--- config.mk ---
export PLATFORM = ihp-sg13g2
export DESIGN_NAME = switch_gate_debounced_flat
export DESIGN_NICKNAME = d
export VERILOG_FILES = /design/src/rtl/switch_gate_debounced_if.sv /design/src/rtl/switch_gate_debounced.sv /design/src/flat_wrapper.sv
export SDC_FILE = /design/constraint.sdc
export NUM_CORES = 1
export LEC_CHECK = 0
export ABC_CLOCK_PERIOD_IN_PS = 1300
export BUFFER_PORTS_ARGS = -buffer_cell sg13g2_buf_2
export CAP_MARGIN = 10
export CORE_ASPECT_RATIO = 0.7
export CORE_MARGIN = 20
export CORE_UTILIZATION = 40
export CTS_CLUSTER_SIZE = 6
export DETAILED_ROUTE_END_ITERATION = 8
export PLACE_DENSITY = 0.59
export SETUP_SLACK_MARGIN = 0.3
export SLEW_MARGIN = 20
export SYNTH_ARGS = -nofsm -noshare
export SYNTH_HDL_FRONTEND = slang
export SYNTH_SLANG_ARGS = --single-unit
--- constraint.sdc ---
create_clock -name clk -period 1.3 [get_ports clk]
set_input_delay 0.39 -clock clk [delete_from_list [all_inputs] [get_ports clk]]
set_output_delay 0.39 -clock clk [all_outputs]
set_load 0.05 [all_outputs]
--- src/rtl/switch_gate_debounced_if.sv ---
// Switch-pin / LED-pin bundle for switch_gate_debounced, plus the exported
// debounced state, press/release events and current gate mode.
interface switch_gate_debounced_if #(
  parameter int NUM_SW = 5
);
  logic [NUM_SW-1:0] nSwitch;
  logic [5:0]        nLed;
  logic [NUM_SW-1:0] sw_state;
  logic [NUM_SW-1:0] sw_press;
  logic [NUM_SW-1:0] sw_release;
  logic [2:0]        mode;

  modport master (
    output nSwitch,
    input  nLed, sw_state, sw_press, sw_release, mode
  );

  modport slave (
    input  nSwitch,
    output nLed, sw_state, sw_press, sw_release, mode
  );
endinterface

--- src/rtl/switch_gate_debounced.sv ---
// Synchronise and debounce active-low switches, emit press/release pulses, cycle a 2-input gate
// with switch 0 and show operands/result/mode on active-low LEDs; edge-to-state latency is fixed, no backpressure.
module switch_gate_debounced #(
  parameter int NUM_SW          = 5,
  parameter int DEBOUNCE_CYCLES = 270000,
  parameter int SYNC_STAGES     = 2
) (
  input  logic                     clk,
  input  logic                     rst,
  switch_gate_debounced_if.slave   sw_if
);

  localparam int              CNT_W    = $clog2(DEBOUNCE_CYCLES + 1);
  localparam logic [CNT_W-1:0] CNT_LAST = CNT_W'(DEBOUNCE_CYCLES - 1);
  localparam logic [CNT_W-1:0] CNT_ONE  = CNT_W'(1);

  logic [SYNC_STAGES-1:0][NUM_SW-1:0] sync_q, sync_d;
  logic [NUM_SW-1:0][CNT_W-1:0]       cnt_q, cnt_d;
  logic [NUM_SW-1:0]                  state_q, state_d;
  logic [NUM_SW-1:0]                  press_q, press_d;
  logic [NUM_SW-1:0]                  release_q, release_d;
  logic [2:0]                         mode_q, mode_d;
  logic [NUM_SW-1:0]                  sync_out;
  logic                               gate_f;

  always_comb begin
    sync_d[0] = ~sw_if.nSwitch;
    for (int s = 1; s < SYNC_STAGES; s++) begin
      sync_d[s] = sync_q[s-1];
    end
  end

  assign sync_out = sync_q[SYNC_STAGES-1];

  // Any sample matching the stable level restarts the count, so only an
  // unbroken run of DEBOUNCE_CYCLES differing samples is accepted.
  always_comb begin
    cnt_d     = cnt_q;
    state_d   = state_q;
    press_d   = '0;
    release_d = '0;
    for (int i = 0; i < NUM_SW; i++) begin
      if (sync_out[i] == state_q[i]) begin
        cnt_d[i] = '0;
      end else if (cnt_q[i] == CNT_LAST) begin
        cnt_d[i]     = '0;
        state_d[i]   = sync_out[i];
        press_d[i]   = sync_out[i];
        release_d[i] = ~sync_out[i];
      end else begin
        cnt_d[i] = cnt_q[i] + CNT_ONE;
      end
    end
  end

  always_comb begin
    mode_d = mode_q;
    if (press_q[0]) begin
      mode_d = (mode_q >= 3'd5) ? 3'd0 : mode_q + 3'd1;
    end
  end

  always_ff @(posedge clk) begin
    if (rst) begin
      sync_q    <= '0;
      cnt_q     <= '0;
      state_q   <= '0;
      press_q   <= '0;
      release_q <= '0;
      mode_q    <= 3'd0;
    end else begin
      sync_q    <= sync_d;
      cnt_q     <= cnt_d;
      state_q   <= state_d;
      press_q   <= press_d;
      release_q <= release_d;
      mode_q    <= mode_d;
    end
  end

  always_comb begin
    gate_f = 1'b0;
    case (mode_q)
      3'd0:    gate_f =   state_q[1] & state_q[2];
      3'd1:    gate_f =   state_q[1] | state_q[2];
      3'd2:    gate_f =   state_q[1] ^ state_q[2];
      3'd3:    gate_f = ~(state_q[1] & state_q[2]);
      3'd4:    gate_f = ~(state_q[1] | state_q[2]);
      3'd5:    gate_f = ~(state_q[1] ^ state_q[2]);
      default: gate_f =   state_q[1] & state_q[2];
    endcase
  end

  assign sw_if.nLed       = ~{mode_q, gate_f, state_q[2], state_q[1]};
  assign sw_if.sw_state   = state_q;
  assign sw_if.sw_press   = press_q;
  assign sw_if.sw_release = release_q;
  assign sw_if.mode       = mode_q;

endmodule
--- src/flat_wrapper.sv ---
// flat-port wrapper written by rule: the top's interface ports become plain ports
module switch_gate_debounced_flat 
#(
  parameter int NUM_SW          = 5,
  parameter int DEBOUNCE_CYCLES = 270000,
  parameter int SYNC_STAGES     = 2
)
  (clk, rst, sw_if_nSwitch, sw_if_nLed, sw_if_sw_state, sw_if_sw_press, sw_if_sw_release, sw_if_mode);
  switch_gate_debounced_if #(.NUM_SW(NUM_SW)) sw_if_i ();
  input  logic clk;
  input  logic rst;
  input wire logic [$bits(sw_if_i.nSwitch)-1:0] sw_if_nSwitch;
  output wire logic [$bits(sw_if_i.nLed)-1:0] sw_if_nLed;
  output wire logic [$bits(sw_if_i.sw_state)-1:0] sw_if_sw_state;
  output wire logic [$bits(sw_if_i.sw_press)-1:0] sw_if_sw_press;
  output wire logic [$bits(sw_if_i.sw_release)-1:0] sw_if_sw_release;
  output wire logic [$bits(sw_if_i.mode)-1:0] sw_if_mode;
  assign sw_if_i.nSwitch = sw_if_nSwitch;
  assign sw_if_nLed = sw_if_i.nLed;
  assign sw_if_sw_state = sw_if_i.sw_state;
  assign sw_if_sw_press = sw_if_i.sw_press;
  assign sw_if_sw_release = sw_if_i.sw_release;
  assign sw_if_mode = sw_if_i.mode;
  switch_gate_debounced #(.NUM_SW(NUM_SW), .DEBOUNCE_CYCLES(DEBOUNCE_CYCLES), .SYNC_STAGES(SYNC_STAGES)) u_core (.clk(clk), .rst(rst), .sw_if(sw_if_i));
endmodule
=== Word level (Yosys, flattened, before mapping) ===
Cells that the tools add are included.

* Equality and inequality tests: 15
* Magnitude comparators: 1
* Muxes and demuxes: 2
* $add $sub $neg: 6
* Bitwise operators: 23
* Reductions and logical operators: 15

{| class="wikitable"
|+ Operators by type and width
! kind !! number
|-
| $add 19x1->19 const B || 5
|-
| $eq 19x19->1 const B || 5
|-
| $reduce_or 3->1 || 10
|-
| $not 1->1 || 18
|-
| $reduce_and 2->1 || 5
|-
| $eq 3x2->1 const B || 2
|-
| $eq 3x3->1 const B || 2
|-
| $not 6->6 || 1
|-
| $eq 1x1->1 || 5
|-
| $not 5->5 || 1
|-
| $pmux 1 s5 || 1
|-
| $add 3x1->3 const B || 1
|-
| $eq 3x1->1 const B || 1
|-
| $ge 3x3->1 const B || 1
|-
| $mux 3 || 1
|-
| $and 1x1->1 || 1
|-
| $or 1x1->1 || 1
|-
| $xor 1x1->1 || 1
|}

* Flip-flop bits (word level): 123
* Input bits: 7
* Output and inout bits: 24
* Logic and storage cells: 85

=== Depth between registers and ports, before layout ===
Gate-level depths: netlist of run 1.

* Word-level depth: 4
* Mapped depth: 8
* Mapped depth without buffers: 5

=== Worst setup path before layout of run 1 ===
OpenSTA, ideal clock, no wires.

* Kind: register -> output
* Start: register u_core.mode_q[2], in the netlist u_core.sw_if.mode[2]
* End: output sw_if_nLed[2]
* Stages on the path, launching flop included: 6
* Slack: -0.409 ns
* Required time: 0.910 ns
* Path buffers: 0
* Arrival: 1.319 ns
* Path through: dfrbpq_1 inv_1 nand3_1 o21ai_1 nand2_1 nand4_1

* Longest elaborated chain between the ends: 3
* Elaborated cells between the ends (all ways): 7
* Classes of those cells: eq/ne (5); mux (1); bitwise (1)

{| class="wikitable"
|+ RTL lines
! what !! RTL line !! source
|-
| start, declared || switch_gate_debounced.sv:22 || <nowiki>logic [2:0] mode_q, mode_d;</nowiki>
|-
| start signal, assigned || switch_gate_debounced.sv:77 || <nowiki>mode_q <= mode_d;</nowiki>
|-
| $eq 3x1->1, or another cell as far along || switch_gate_debounced.sv:83 || <nowiki>case (mode_q)</nowiki>
|-
| $pmux 1 s5 * || switch_gate_debounced.sv:83 ||
|-
| $not 6->6 * || switch_gate_debounced.sv:94 || <nowiki>assign sw_if.nLed = ~{mode_q, gate_f, state_q[2], state_q[1]};</nowiki>
|-
| end, declared || flat_wrapper.sv:13 || <nowiki>output wire logic [$bits(sw_if_i.nLed)-1:0] sw_if_nLed;</nowiki>
|}

Mark *: on every way between the ends. The rest lies on a longest branch, timed or not.

=== Final worst setup path of run 1 ===
Same ends and word-level chain as after synthesis.

==> impl_metrics.tcl, run 1 <==
set metrics [dict create \
    outcome "finished with violations" \
    violations "fanout limit, setup timing" \
    die_h_um 177 \
    dp_cells 734 \
    maxCapViolCount 0 \
    num_io_pins 31 \
    min_to "u_core.sync_d[5]$_SDFF_PP0_" \
    fin_cells 901 \
    post_dp_cell_area_um2 12100 \
    layout_worst_path_cycle_share_pct 115 \
    fmax_mhz 670 \
    h-tree-depth 5 \
    synth_mux_area_share_pct 0.677 \
    synthTopCellsByArea "dfrbpq_1 (56%), xor2_1 (8.4%), nor2_1 (7.3%), xnor2_1 (4.6%), nand4_1 (2.9%)" \
    antenna_found_initial 0 \
    grt_max_degree 17 \
    cp_slowest_stage_delay_ps 200 \
    drc 0 \
    worstReg2RegStart "u_core.cnt_q[78]$_SDFF_PP0_" \
    drv_fanout 1 \
    power_w 0.0105 \
    yosysWarnings 1 \
    wire_per_inst_um 19.8 \
    holdPathStages 2 \
    final.setup.tns_ps -216 \
    reg2reg_depth 7 \
    reg2reg_slack_ps 150 \
    worstMarginPinSlew_ps 202 \
    synth_comb_area_leader "simple AND/OR/NAND/NOR gates" \
    hp-class "input port to flop" \
    rsz0062_at_grt "true" \
    metal2_length_um 10700 \
    cp_max_fo 4 \
    routed-wl-metal4_um 143 \
    rr_endpoint "u_core.cnt_q[91]$_SDFF_PP0_" \
    stdcell_area_um2 15600 \
    leakage_nw 764 \
    cts_tree "built" \
    cellPowerDensity_nw_per_um2 673 \
    yosysMostFrequentCell "dfrbpq_1" \
    netlist_area_um2 10700 \
    cts_buffers 49 \
    ant_nets 0 \
    drt_iter0_drc 138 \
    grt_pass1_wl_um 28600 \
    synth-simple-area-share_pct 24.4 \
    vias_per_cell 4.97 \
    synth.avg_cell_area_um2 18.7 \
    die_w_um 236 \
    grt_use_total_pct 5.77 \
    ys.flop_type "dfrbpq_1" \
    min_from "sw_if_nSwitch[0]" \
    grt-ovfl-total 0 \
    required_ps 910 \
    design.die.area_um2 41700 \
    yosysUniqueCellTypes 29 \
    num_vias 4476 \
    port_buffers 30 \
    metal3_length_um 7000 \
    place_congestion 0.460 \
    drtPass1Iterations 4 \
    path_cells "inv_4 > nand3_1 > o21ai_1 > nand2_1 > nand4_1 > buf_4" \
    cp_slowest_cell "dfrbpq_2" \
    area_growth_pct 45.3 \
    layout_min_cycle_time_ps 1490 \
    finalNetCount 902 \
    clkLatencyLatePin_ps 370 \
    max-vdd-ir-drop_uv 26100 \
    initial_core_util_pct 41.5 \
    ys_seq_area_share_pct 56.2 \
    final_hold_viol_count 0 \
    synth-xor-area-share_pct 13.0 \
    diodes 0 \
    cp-end-kind "output pin" \
    yosysTopAreaCell "dfrbpq_1" \
    synth_top_area_share_pct 56.2 \
    tapCellCount 0 \
    synth_compound_area_share_pct 0.761 \
    routed_wl_um 17800 \
    grt_pass1_vias 4772 \
    critPathLaunchType "flop" \
    slew_viol_final 0 \
    core_area_um2 25800 \
    criticalPathCategory "flop to output pin" \
    setup_viol 2 \
    synth_seq_cells 123 \
    ctsHoldBuffers 0 \
    fin_ws_ps -192 \
    synth_common_cells "dfrbpq_1 (123), nor2_1 (108), xor2_1 (62)" \
    std_cell_rows 35 \
    place_ws_ps 14.7 \
    syn_inst 574 \
    cts-root-buf "buf_8" \
    clock_skew_ps 14.7 \
    drive_gt1_share_pct 36.0 \
    clock_sinks 123 \
    hpwl_um 11300 \
    clockBufferDepth 3 \
    clk_pin_slew_ps 20 \
    worstPathArrival_ps 1100 \
    maxSlewHeadroom_pct 91.9 \
]
[critical path, delay by kind of cell (launching register included)]
family,cells,cell delay [ps]
buf+inv,2,200
simple gates,3,290
flops,1,200
compound gates,1,50
[per-stage QoR]
step / hold slack (ps) / util, %
2_1_floorplan: 246 / -
3_3_place_gp: 248 / 46.8
3_5_place_dp: 250 / 46.8
4_1_cts: 125 / 59.0
5_1_grt: 120 / 60.3
6_report: 146 / 60.3
[cell families after synthesis]
| family | count (synthesis) |
|---|---|
| simple gates | 289 |
| flops | 123 |
| xor+xnor | 96 |
| buf+inv | 52 |
| compound gates | 9 |
| mux | 4 |
| other cells | 1 |
[layer usage]
| metal | GRT usage (%) | vias to the layer above | share of wire [%] |
|---|---|---|---|
| Metal1 | - | 2518 | - |
| Metal2 | 15.1 | 1925 | 60 |
| Metal3 | 8.71 | 33 | 39 |
| Metal4 | 0 | 0 | 0.80 |
| Metal5 | 0 | - | 0 |
[layout make-up]
cell class,instances,area (um^2)
clock buffers,52,1530
repair buffers,178,2210
clock inverters,5,27.2
inverters,22,158
fillers,1290,10300
flip-flops and latches,123,6150
multi-input cells,398,4620
tie cells,123,893
[power by group]
part	switching, W	internal (W)
Combinational	0.000108	0.0000794
Clock	0.00144	0.00368
Sequential	0.00000942	0.00516
[worst max-delay path by stage]
stage / from / end / slack (ps) / depth (start not counted)
CTS: u_core.sw_if.sw_state[1]$_SDFFE_PP0P_ / sw_if_nLed[2] / -210 / 4
detailed placement: u_core.cnt_q[91]$_SDFF_PP0_ / u_core.cnt_q[92]$_SDFF_PP0_ / 10 / 6
global route: u_core.sw_if.mode[2]$_SDFFE_PP0P_ / sw_if_nLed[2] / -300 / 6
floorplan: u_core.sw_if.sw_state[1]$_SDFFE_PP0P_ / sw_if_nLed[2] / -70 / 4
finish: u_core.sw_if.mode[2]$_SDFFE_PP0P_ / sw_if_nLed[2] / -190 / 6
global placement: u_core.cnt_q[89]$_SDFF_PP0_ / u_core.cnt_q[92]$_SDFF_PP0_ / 40 / 6
[sequential cells by signal (all words and copies together), names as in the netlist]
signal                   cells
u_core.cnt_q                95
u_core.sw_if.sw_press        5
u_core.sw_if.sw_release      5
u_core.sw_if.sw_state        5
u_core.sync_d                5
u_core.sync_out              5
u_core.sw_if.mode            3
[cell usage in the layout (no fill, tap or decap), drive strengths merged, types with 5 or more instances in the layout]
| master | netlist | routed |
|---|---|---|
| nand2b | 15 | 15 |
| inv | 22 | 27 |
| xnor2 | 34 | 34 |
| nor2b | 10 | 10 |
| nand3 | 32 | 32 |
| xor2 | 62 | 62 |
| nor2 | 112 | 112 |
| tiehi | 1 | 123 |
| nor4 | 11 | 11 |
| buf | 30 | 230 |
| nand2 | 37 | 37 |
| a21oi | 5 | 5 |
| and4 | 13 | 13 |
| nor3 | 16 | 16 |
| nand4 | 29 | 29 |
| and2 | 7 | 7 |
| dfrbpq | 123 | 123 |
[what timing repair did]
item / CTS / global route
endpoints found under the hold margin: 0 / 0
pin swaps: 58 / 47
gates resized for setup: 172 / 35
setup endpoints to repair: 118 / 120
setup buffers: 86 / 24
Power figures use the tool's default switching activity.
==> run 2, diff against run 1 <==
==> constraint.sdc (replaced) <==
create_clock -name clk -period 1.3 [get_ports clk]
set_input_delay 0.195 -clock clk [delete_from_list [all_inputs] [get_ports clk]]
set_output_delay 0.195 -clock clk [all_outputs]
set_load 0.05 [all_outputs]
==> run 2 against run 1 <==
  * The run ends with fanout limit unresolved
  * Design area grew 0.65%
  * Sequential power is essentially flat
  * Total power grew 0.61%
  * First-iteration DRC count grew 41%
  * Clock power grew 1%
  * Sequential cell count is the same
  * Global-route usage grew 0.17 points
  * Combinational power grew 4%
==> impl_metrics.tcl, run 2 (synthesized netlist as in run 1, its figures left out) <==
set metrics [dict create \
    outcome "finished with violations" \
    violations "fanout limit" \
    final_common_cell "tiehi" \
    area_growth_pct 46.2 \
    cellPowerDensity_nw_per_um2 672 \
    std_cell_rows 35 \
    layout_common_cells "tiehi (123), buf_1 (104), nor2_2 (86)" \
    worstMarginPinSlew_ps 192 \
    cts_tree "built" \
    design.die.area_um2 41700 \
    routed_wl_um 18600 \
    port_buffers 30 \
    register_area_um2 6130 \
    antenna_found_initial 0 \
    fillCellCount 1290 \
    slew_viol_final 0 \
    maxSlewHeadroom_pct 92.3 \
    grt_use_total_pct 5.94 \
    clkLatencyLatePin_ps 370 \
    worstReg2RegStart "u_core.cnt_q[24]$_SDFF_PP0_" \
    finalNetCount 917 \
    top_register "u_core.cnt_q" \
    maxCapViolCount 0 \
    multi_input_area_um2 4680 \
    seqPwrFrac_pct 49.1 \
    layout_worst_path_cycle_share_pct 95.8 \
    h-tree-depth 5 \
    clock_sinks 123 \
    startpoint "u_core.sw_if.sw_state[1]$_SDFFE_PP0P_" \
    worstPathArrival_ps 1050 \
    num_vias 4622 \
    p_sw_w 0.00159 \
    grt_pass1_wl_um 29300 \
    setup_viol 0 \
    cts_buffers 49 \
    drt_iter0_drc 195 \
    layout_min_cycle_time_ps 1250 \
    max-vdd-ir-drop_uv 9610 \
    swShare_pct 15.1 \
    grt_pass1_vias 4720 \
    p_int_w 0.00895 \
    fin_cells 919 \
    drc 0 \
    grt_max_degree 17 \
    place_congestion 0.461 \
    ant_nets 0 \
    clock_skew_ps 8.82 \
    drtPass1Iterations 4 \
    die_h_um 177 \
    die_w_um 236 \
    final.setup.tns_ps 0 \
    clockBufferDepth 3 \
    core_area_um2 25800 \
    hp-class "input port to flop" \
    clockPowerShare_pct 49.1 \
    required_ps 1110 \
    initial_core_util_pct 41.5 \
    cts-root-buf "buf_8" \
    drive_gt1_share_pct 36.6 \
    rsz0062_at_grt "true" \
    vias_per_cell 5.03 \
    num_io_pins 31 \
    drv_fanout 1 \
    hpwl_um 11400 \
    diodes 0 \
    reg2reg_slack_ps 180 \
    comb_power_share_pct 1.8 \
    clk_pin_slew_ps 20 \
    fmax_mhz 803 \
    dp_cells 732 \
    leakage_nw 756 \
    crit_path_end "sw_if_nLed[2]" \
    finalCoreUtilization_pct 60.7 \
    tapCellCount 0 \
    cp_max_fo 6 \
    wire_per_inst_um 20.3 \
    grt-ovfl-total 0 \
    criticalPathCategory "flop to output pin" \
    cp-end-kind "output pin" \
    largest_reg_flops 95 \
    final_hold_viol_count 0 \
    rr_endpoint "u_core.sw_if.sw_state[1]$_SDFFE_PP0P_" \
    reg2reg_depth 8 \
    critPathLaunchType "flop" \
]
==> run 2: changes by cell type in the layout (fill, tap and decap cells not counted), sizes merged <==
cell         before  now
buf             230  243
dlygate4sd3       0    5
==> run 2: layout make-up <==
class	count	area share, %
Tie cell	123	5.69
Sequential cell	123	39.1
Multi-Input combinational cell	398	29.8
Timing Repair Buffer	193	14.3
Clock buffer	55	9.87
Inverter	22	1.05
Clock inverter	5	0.174
==> run 2: metal layers <==
metal | track usage [%] | routed length, um
Metal5 | 0 | 0
Metal3 | 8.48 | 7030
Metal2 | 16.2 | 11100
Metal4 | 0 | 473
==> run 2: worst min path at each step <==
stage,startpoint,endpoint,slack [ps],cells after the start
after global routing,rst,u_core.sw_if.sw_state[1]$_SDFFE_PP0P_,30,2
after CTS,rst,u_core.sw_if.sw_state[1]$_SDFFE_PP0P_,30,2
after floorplan,u_core.sync_d[5]$_SDFF_PP0_,u_core.sync_out[0]$_SDFF_PP0_,250,1
final,rst,u_core.sw_if.sw_state[1]$_SDFFE_PP0P_,40,2
after detailed placement,u_core.sync_d[7]$_SDFF_PP0_,u_core.sync_out[2]$_SDFF_PP0_,250,1
after global placement,u_core.sync_d[9]$_SDFF_PP0_,u_core.sync_out[4]$_SDFF_PP0_,250,1
==> run 2: what timing repair did <==
action | CTS | global route
resized for setup | 112 | 83
endpoints found under the setup margin | 100 | 107
hold buffers | 5 | 0
pin swaps | 66 | 58
setup buffers | 88 | 34
hold endpoints to repair | 5 | 0
==> run 2: worst max-delay path: stages (launching register included) <==
cell and delay [ps]:
dfrbpq_2 210, xor2_1 120, o21ai_1 60, nand4_1 150, buf_4 150
==> run 2: power by group through the flow <==
stage | clock [W] | sequential, W | combinational (W)
6_report | 0.00518 | 0.00517 | 0.000195
5_1_grt | 0.00545 | 0.00517 | 0.000215
4_1_cts | 0.00523 | 0.00517 | 0.000172
3_5_place_dp | 0 | 0.00521 | 0.000123
3_3_place_gp | 0 | 0.00521 | 0.000121
2_1_floorplan | 0 | 0.00521 | 0.000111
==> run 2: stage by stage <==
stage / power [W] / hold WS, ps / cell area (um^2) / setup slack, ps
floorplan: 0.00532 / 246 / 12100 / 124
global placement: 0.00533 / 248 / 12100 / 121
detailed placement: 0.00533 / 249 / 12100 / 102
CTS: 0.0106 / 32.4 / 14900 / 60.2
global route: 0.0108 / 33.3 / 15700 / -13.3
finish: 0.0105 / 36.6 / 15700 / 54.7
==> run 3, diff against run 2 <==
ABC_AREA = 1   (was not set)
SETUP_SLACK_MARGIN = not set   (was 0.3)
==> run 3 against run 2 <==
  * The run ends with fanout limit, setup timing unresolved
  * Sequential share of layout area up 2.7 points
  * Register-to-register slack worse by 310 ps
  * Clock power down 1%
  * Setup slack worse by 180 ps
  * Core utilization down 1.2 points
  * First-iteration DRC count up 2.6%
  * Count of clock-buffer cells in the layout down 4
  * Die area down 4.9%
  * Sequential cell count unchanged
  * Via count up 6.0%
  * Non-clock buffer count down 8
  * Global-route usage up 0.063 points
  * Critical path type is now flop to flop
  * Largest cell class unchanged
==> impl_metrics.tcl, run 3 <==
set metrics [dict create \
    antenna_found_initial 0 \
    maxSlewHeadroom_pct 92.5 \
    die_w_um 230 \
    worstMarginPinSlew_ps 188 \
    post_dp_cell_area_um2 11800 \
    clockPowerShare_pct 49.2 \
    max-vdd-ir-drop_uv 9220 \
    yosysMostFrequentCell "dfrbpq_1" \
    top_register "u_core.cnt_q" \
    num_io_pins 31 \
    leakage_nw 695 \
    comb_power_share_pct 1.1 \
    grt_pass1_vias 4904 \
    setup_viol 29 \
    design.die.area_um2 39700 \
    core_area_um2 24300 \
    grt_use_total_pct 6.01 \
    port_buffers 30 \
    clk_pin_slew_ps 20 \
    final_hold_viol_count 0 \
    hpwl_um 11700 \
    vias_per_cell 5.06 \
    seqPwrFrac_pct 49.7 \
    rsz0062_at_grt "true" \
    drt_iter0_drc 200 \
    cts-root-buf "buf_8" \
    crit_top_cell "nand2_2" \
    maxCapViolCount 0 \
    initial_core_util_pct 41.4 \
    yosysWarnings 1 \
    swShare_pct 14.7 \
    synth.avg_cell_area_um2 16.3 \
    synthTopCellsByArea "dfrbpq_1 (60%), nor2_1 (8.1%), nor3_1 (7.2%), inv_1 (4.7%), nand2_1 (4.3%)" \
    synth_common_cells "dfrbpq_1 (123), nor2_1 (113), inv_1 (87)" \
    area_growth_pct 43.7 \
    violations "fanout limit, setup timing" \
    ys_seq_area_share_pct 59.9 \
    grt-ovfl-total 0 \
    path_cells "nand2_2 > nor2b_2 > nand2_2 > nor4_2 > nand2_2 > nor3_2 > nand2_2 > nor3_2 > nand2_2 > buf_2 > nor2_2 > nor2_1 > nor3_2" \
    cts_tree "built" \
    clock_sinks 123 \
    finalNetCount 971 \
    slew_viol_final 0 \
    yosysTopAreaCell "dfrbpq_1" \
    ant_nets 0 \
    cp_slowest_cell "dfrbpq_2" \
    std_cell_rows 34 \
    cp_slowest_stage_delay_ps 190 \
    ys.flop_type "dfrbpq_1" \
    largest_reg_flops 95 \
    worst_hold_slack_ps 258 \
    grt_max_degree 17 \
    layout_common_cells "tiehi (123), buf_1 (117), dfrbpq_1 (112)" \
    clockBufferDepth 3 \
    fmax_mhz 702 \
    yosysUniqueCellTypes 25 \
    final_common_cell "tiehi" \
    clock_skew_ps 5.52 \
    stdcell_area_um2 14500 \
    hp-class "flop to flop" \
    routed_wl_um 17800 \
    wire_per_inst_um 18.4 \
    netlist_area_um2 10100 \
    p_sw_w 0.00153 \
    worstPathArrival_ps 1660 \
    synth_seq_cells 123 \
    cts_buffers 49 \
    place_congestion 0.463 \
    h-tree-depth 5 \
    drtPass1Iterations 4 \
    drive_gt1_share_pct 23.6 \
    num_vias 4900 \
    grt_pass1_wl_um 28400 \
    metal2_length_um 10300 \
    p_int_w 0.00885 \
    routed-wl-metal4_um 479 \
    cellPowerDensity_nw_per_um2 718 \
    diodes 0 \
    cp-end-kind "flop" \
    die_h_um 173 \
    criticalPathCategory "flop to flop" \
    clkLatencyLatePin_ps 360 \
    required_ps 1530 \
    outcome "finished with violations" \
    synth_top_area_share_pct 59.9 \
    drc 0 \
    drv_fanout 1 \
    syn_inst 616 \
    layout_min_cycle_time_ps 1430 \
    cp_max_fo 3 \
    tapCellCount 0 \
    layout_worst_path_cycle_share_pct 110 \
    metal3_length_um 7050 \
    critPathLaunchType "flop" \
    fin_ws_ps -125 \
]
## run 3: final timing paths
path,depth (start not counted),to,from,slack (ps)
min reg2reg,1,u_core.sync_out[3]$_SDFF_PP0_,u_core.sync_d[8]$_SDFF_PP0_,260
min,1,u_core.sync_out[3]$_SDFF_PP0_,u_core.sync_d[8]$_SDFF_PP0_,260
max reg2reg,13,u_core.cnt_q[15]$_SDFF_PP0_,u_core.cnt_q[0]$_SDFF_PP0_,-130
max,13,u_core.cnt_q[15]$_SDFF_PP0_,u_core.cnt_q[0]$_SDFF_PP0_,-130
## run 3: power groups by stage
stage | Clock (W) | Combinational (W) | Sequential [W]
2_1_floorplan | 0 | 0.0000644 | 0.00519
3_3_place_gp | 0 | 0.0000890 | 0.00520
3_5_place_dp | 0 | 0.0000902 | 0.00520
4_1_cts | 0.00517 | 0.000104 | 0.00516
5_1_grt | 0.00536 | 0.000131 | 0.00516
6_report | 0.00511 | 0.000115 | 0.00516
## run 3: cell type report
cell class	instances	area (um^2)
fillers	1319	9840
tie cells	123	893
clock inverters	5	27.2
multi-input cells	395	3880
repair buffers	185	1610
inverters	87	495
flip-flops and latches	123	6050
clock buffers	51	1520
## run 3: per-stage QoR
stage / setup TNS [ps] / setup slack (ps) / std cells / utilization [%] / total power (W)
after detailed placement: -868 / -96.5 / 832 / 48.5 / 0.00529
after floorplan: -1150 / -162 / 738 / - / 0.00526
after CTS: -1050 / -114 / 949 / 57.5 / 0.0104
final: -2170 / -125 / 969 / 59.5 / 0.0104
after global placement: -354 / -50.2 / 832 / 48.5 / 0.00529
after global routing: -7250 / -277 / 969 / 59.5 / 0.0107
## run 3: cell families after synthesis
group,Yosys count,synth area share (%)
AND/OR/NAND/NOR,352,30.6
flip-flops,123,59.9
buffers and inverters,97,5.43
AO/OA/AOI/OAI,41,3.79
XOR/XNOR,2,0.288
other,1,0.0721
## run 3: repair_timing
action / CTS / global route
endpoints found under the hold margin: 7 / 0
pin swaps: 18 / 35
setup endpoints to repair: 25 / 88
hold buffers: 7 / 0
resized for setup: 28 / 81
setup buffers: 54 / 55
## run 3: per-layer routing
layer	track usage, %	share of wire, %	vias up
Metal1	-	-	2693
Metal2	16.2	58	2130
Metal3	8.72	40	77
Metal4	0.0114	2.7	0
Metal5	0	0	-
## run 3: worst max-delay path: cells and delay by family (launching register included)
kind,cells,cell delay (ps)
DFF,1,190
buffers and inverters,1,90
and+or+nand+nor,12,1010
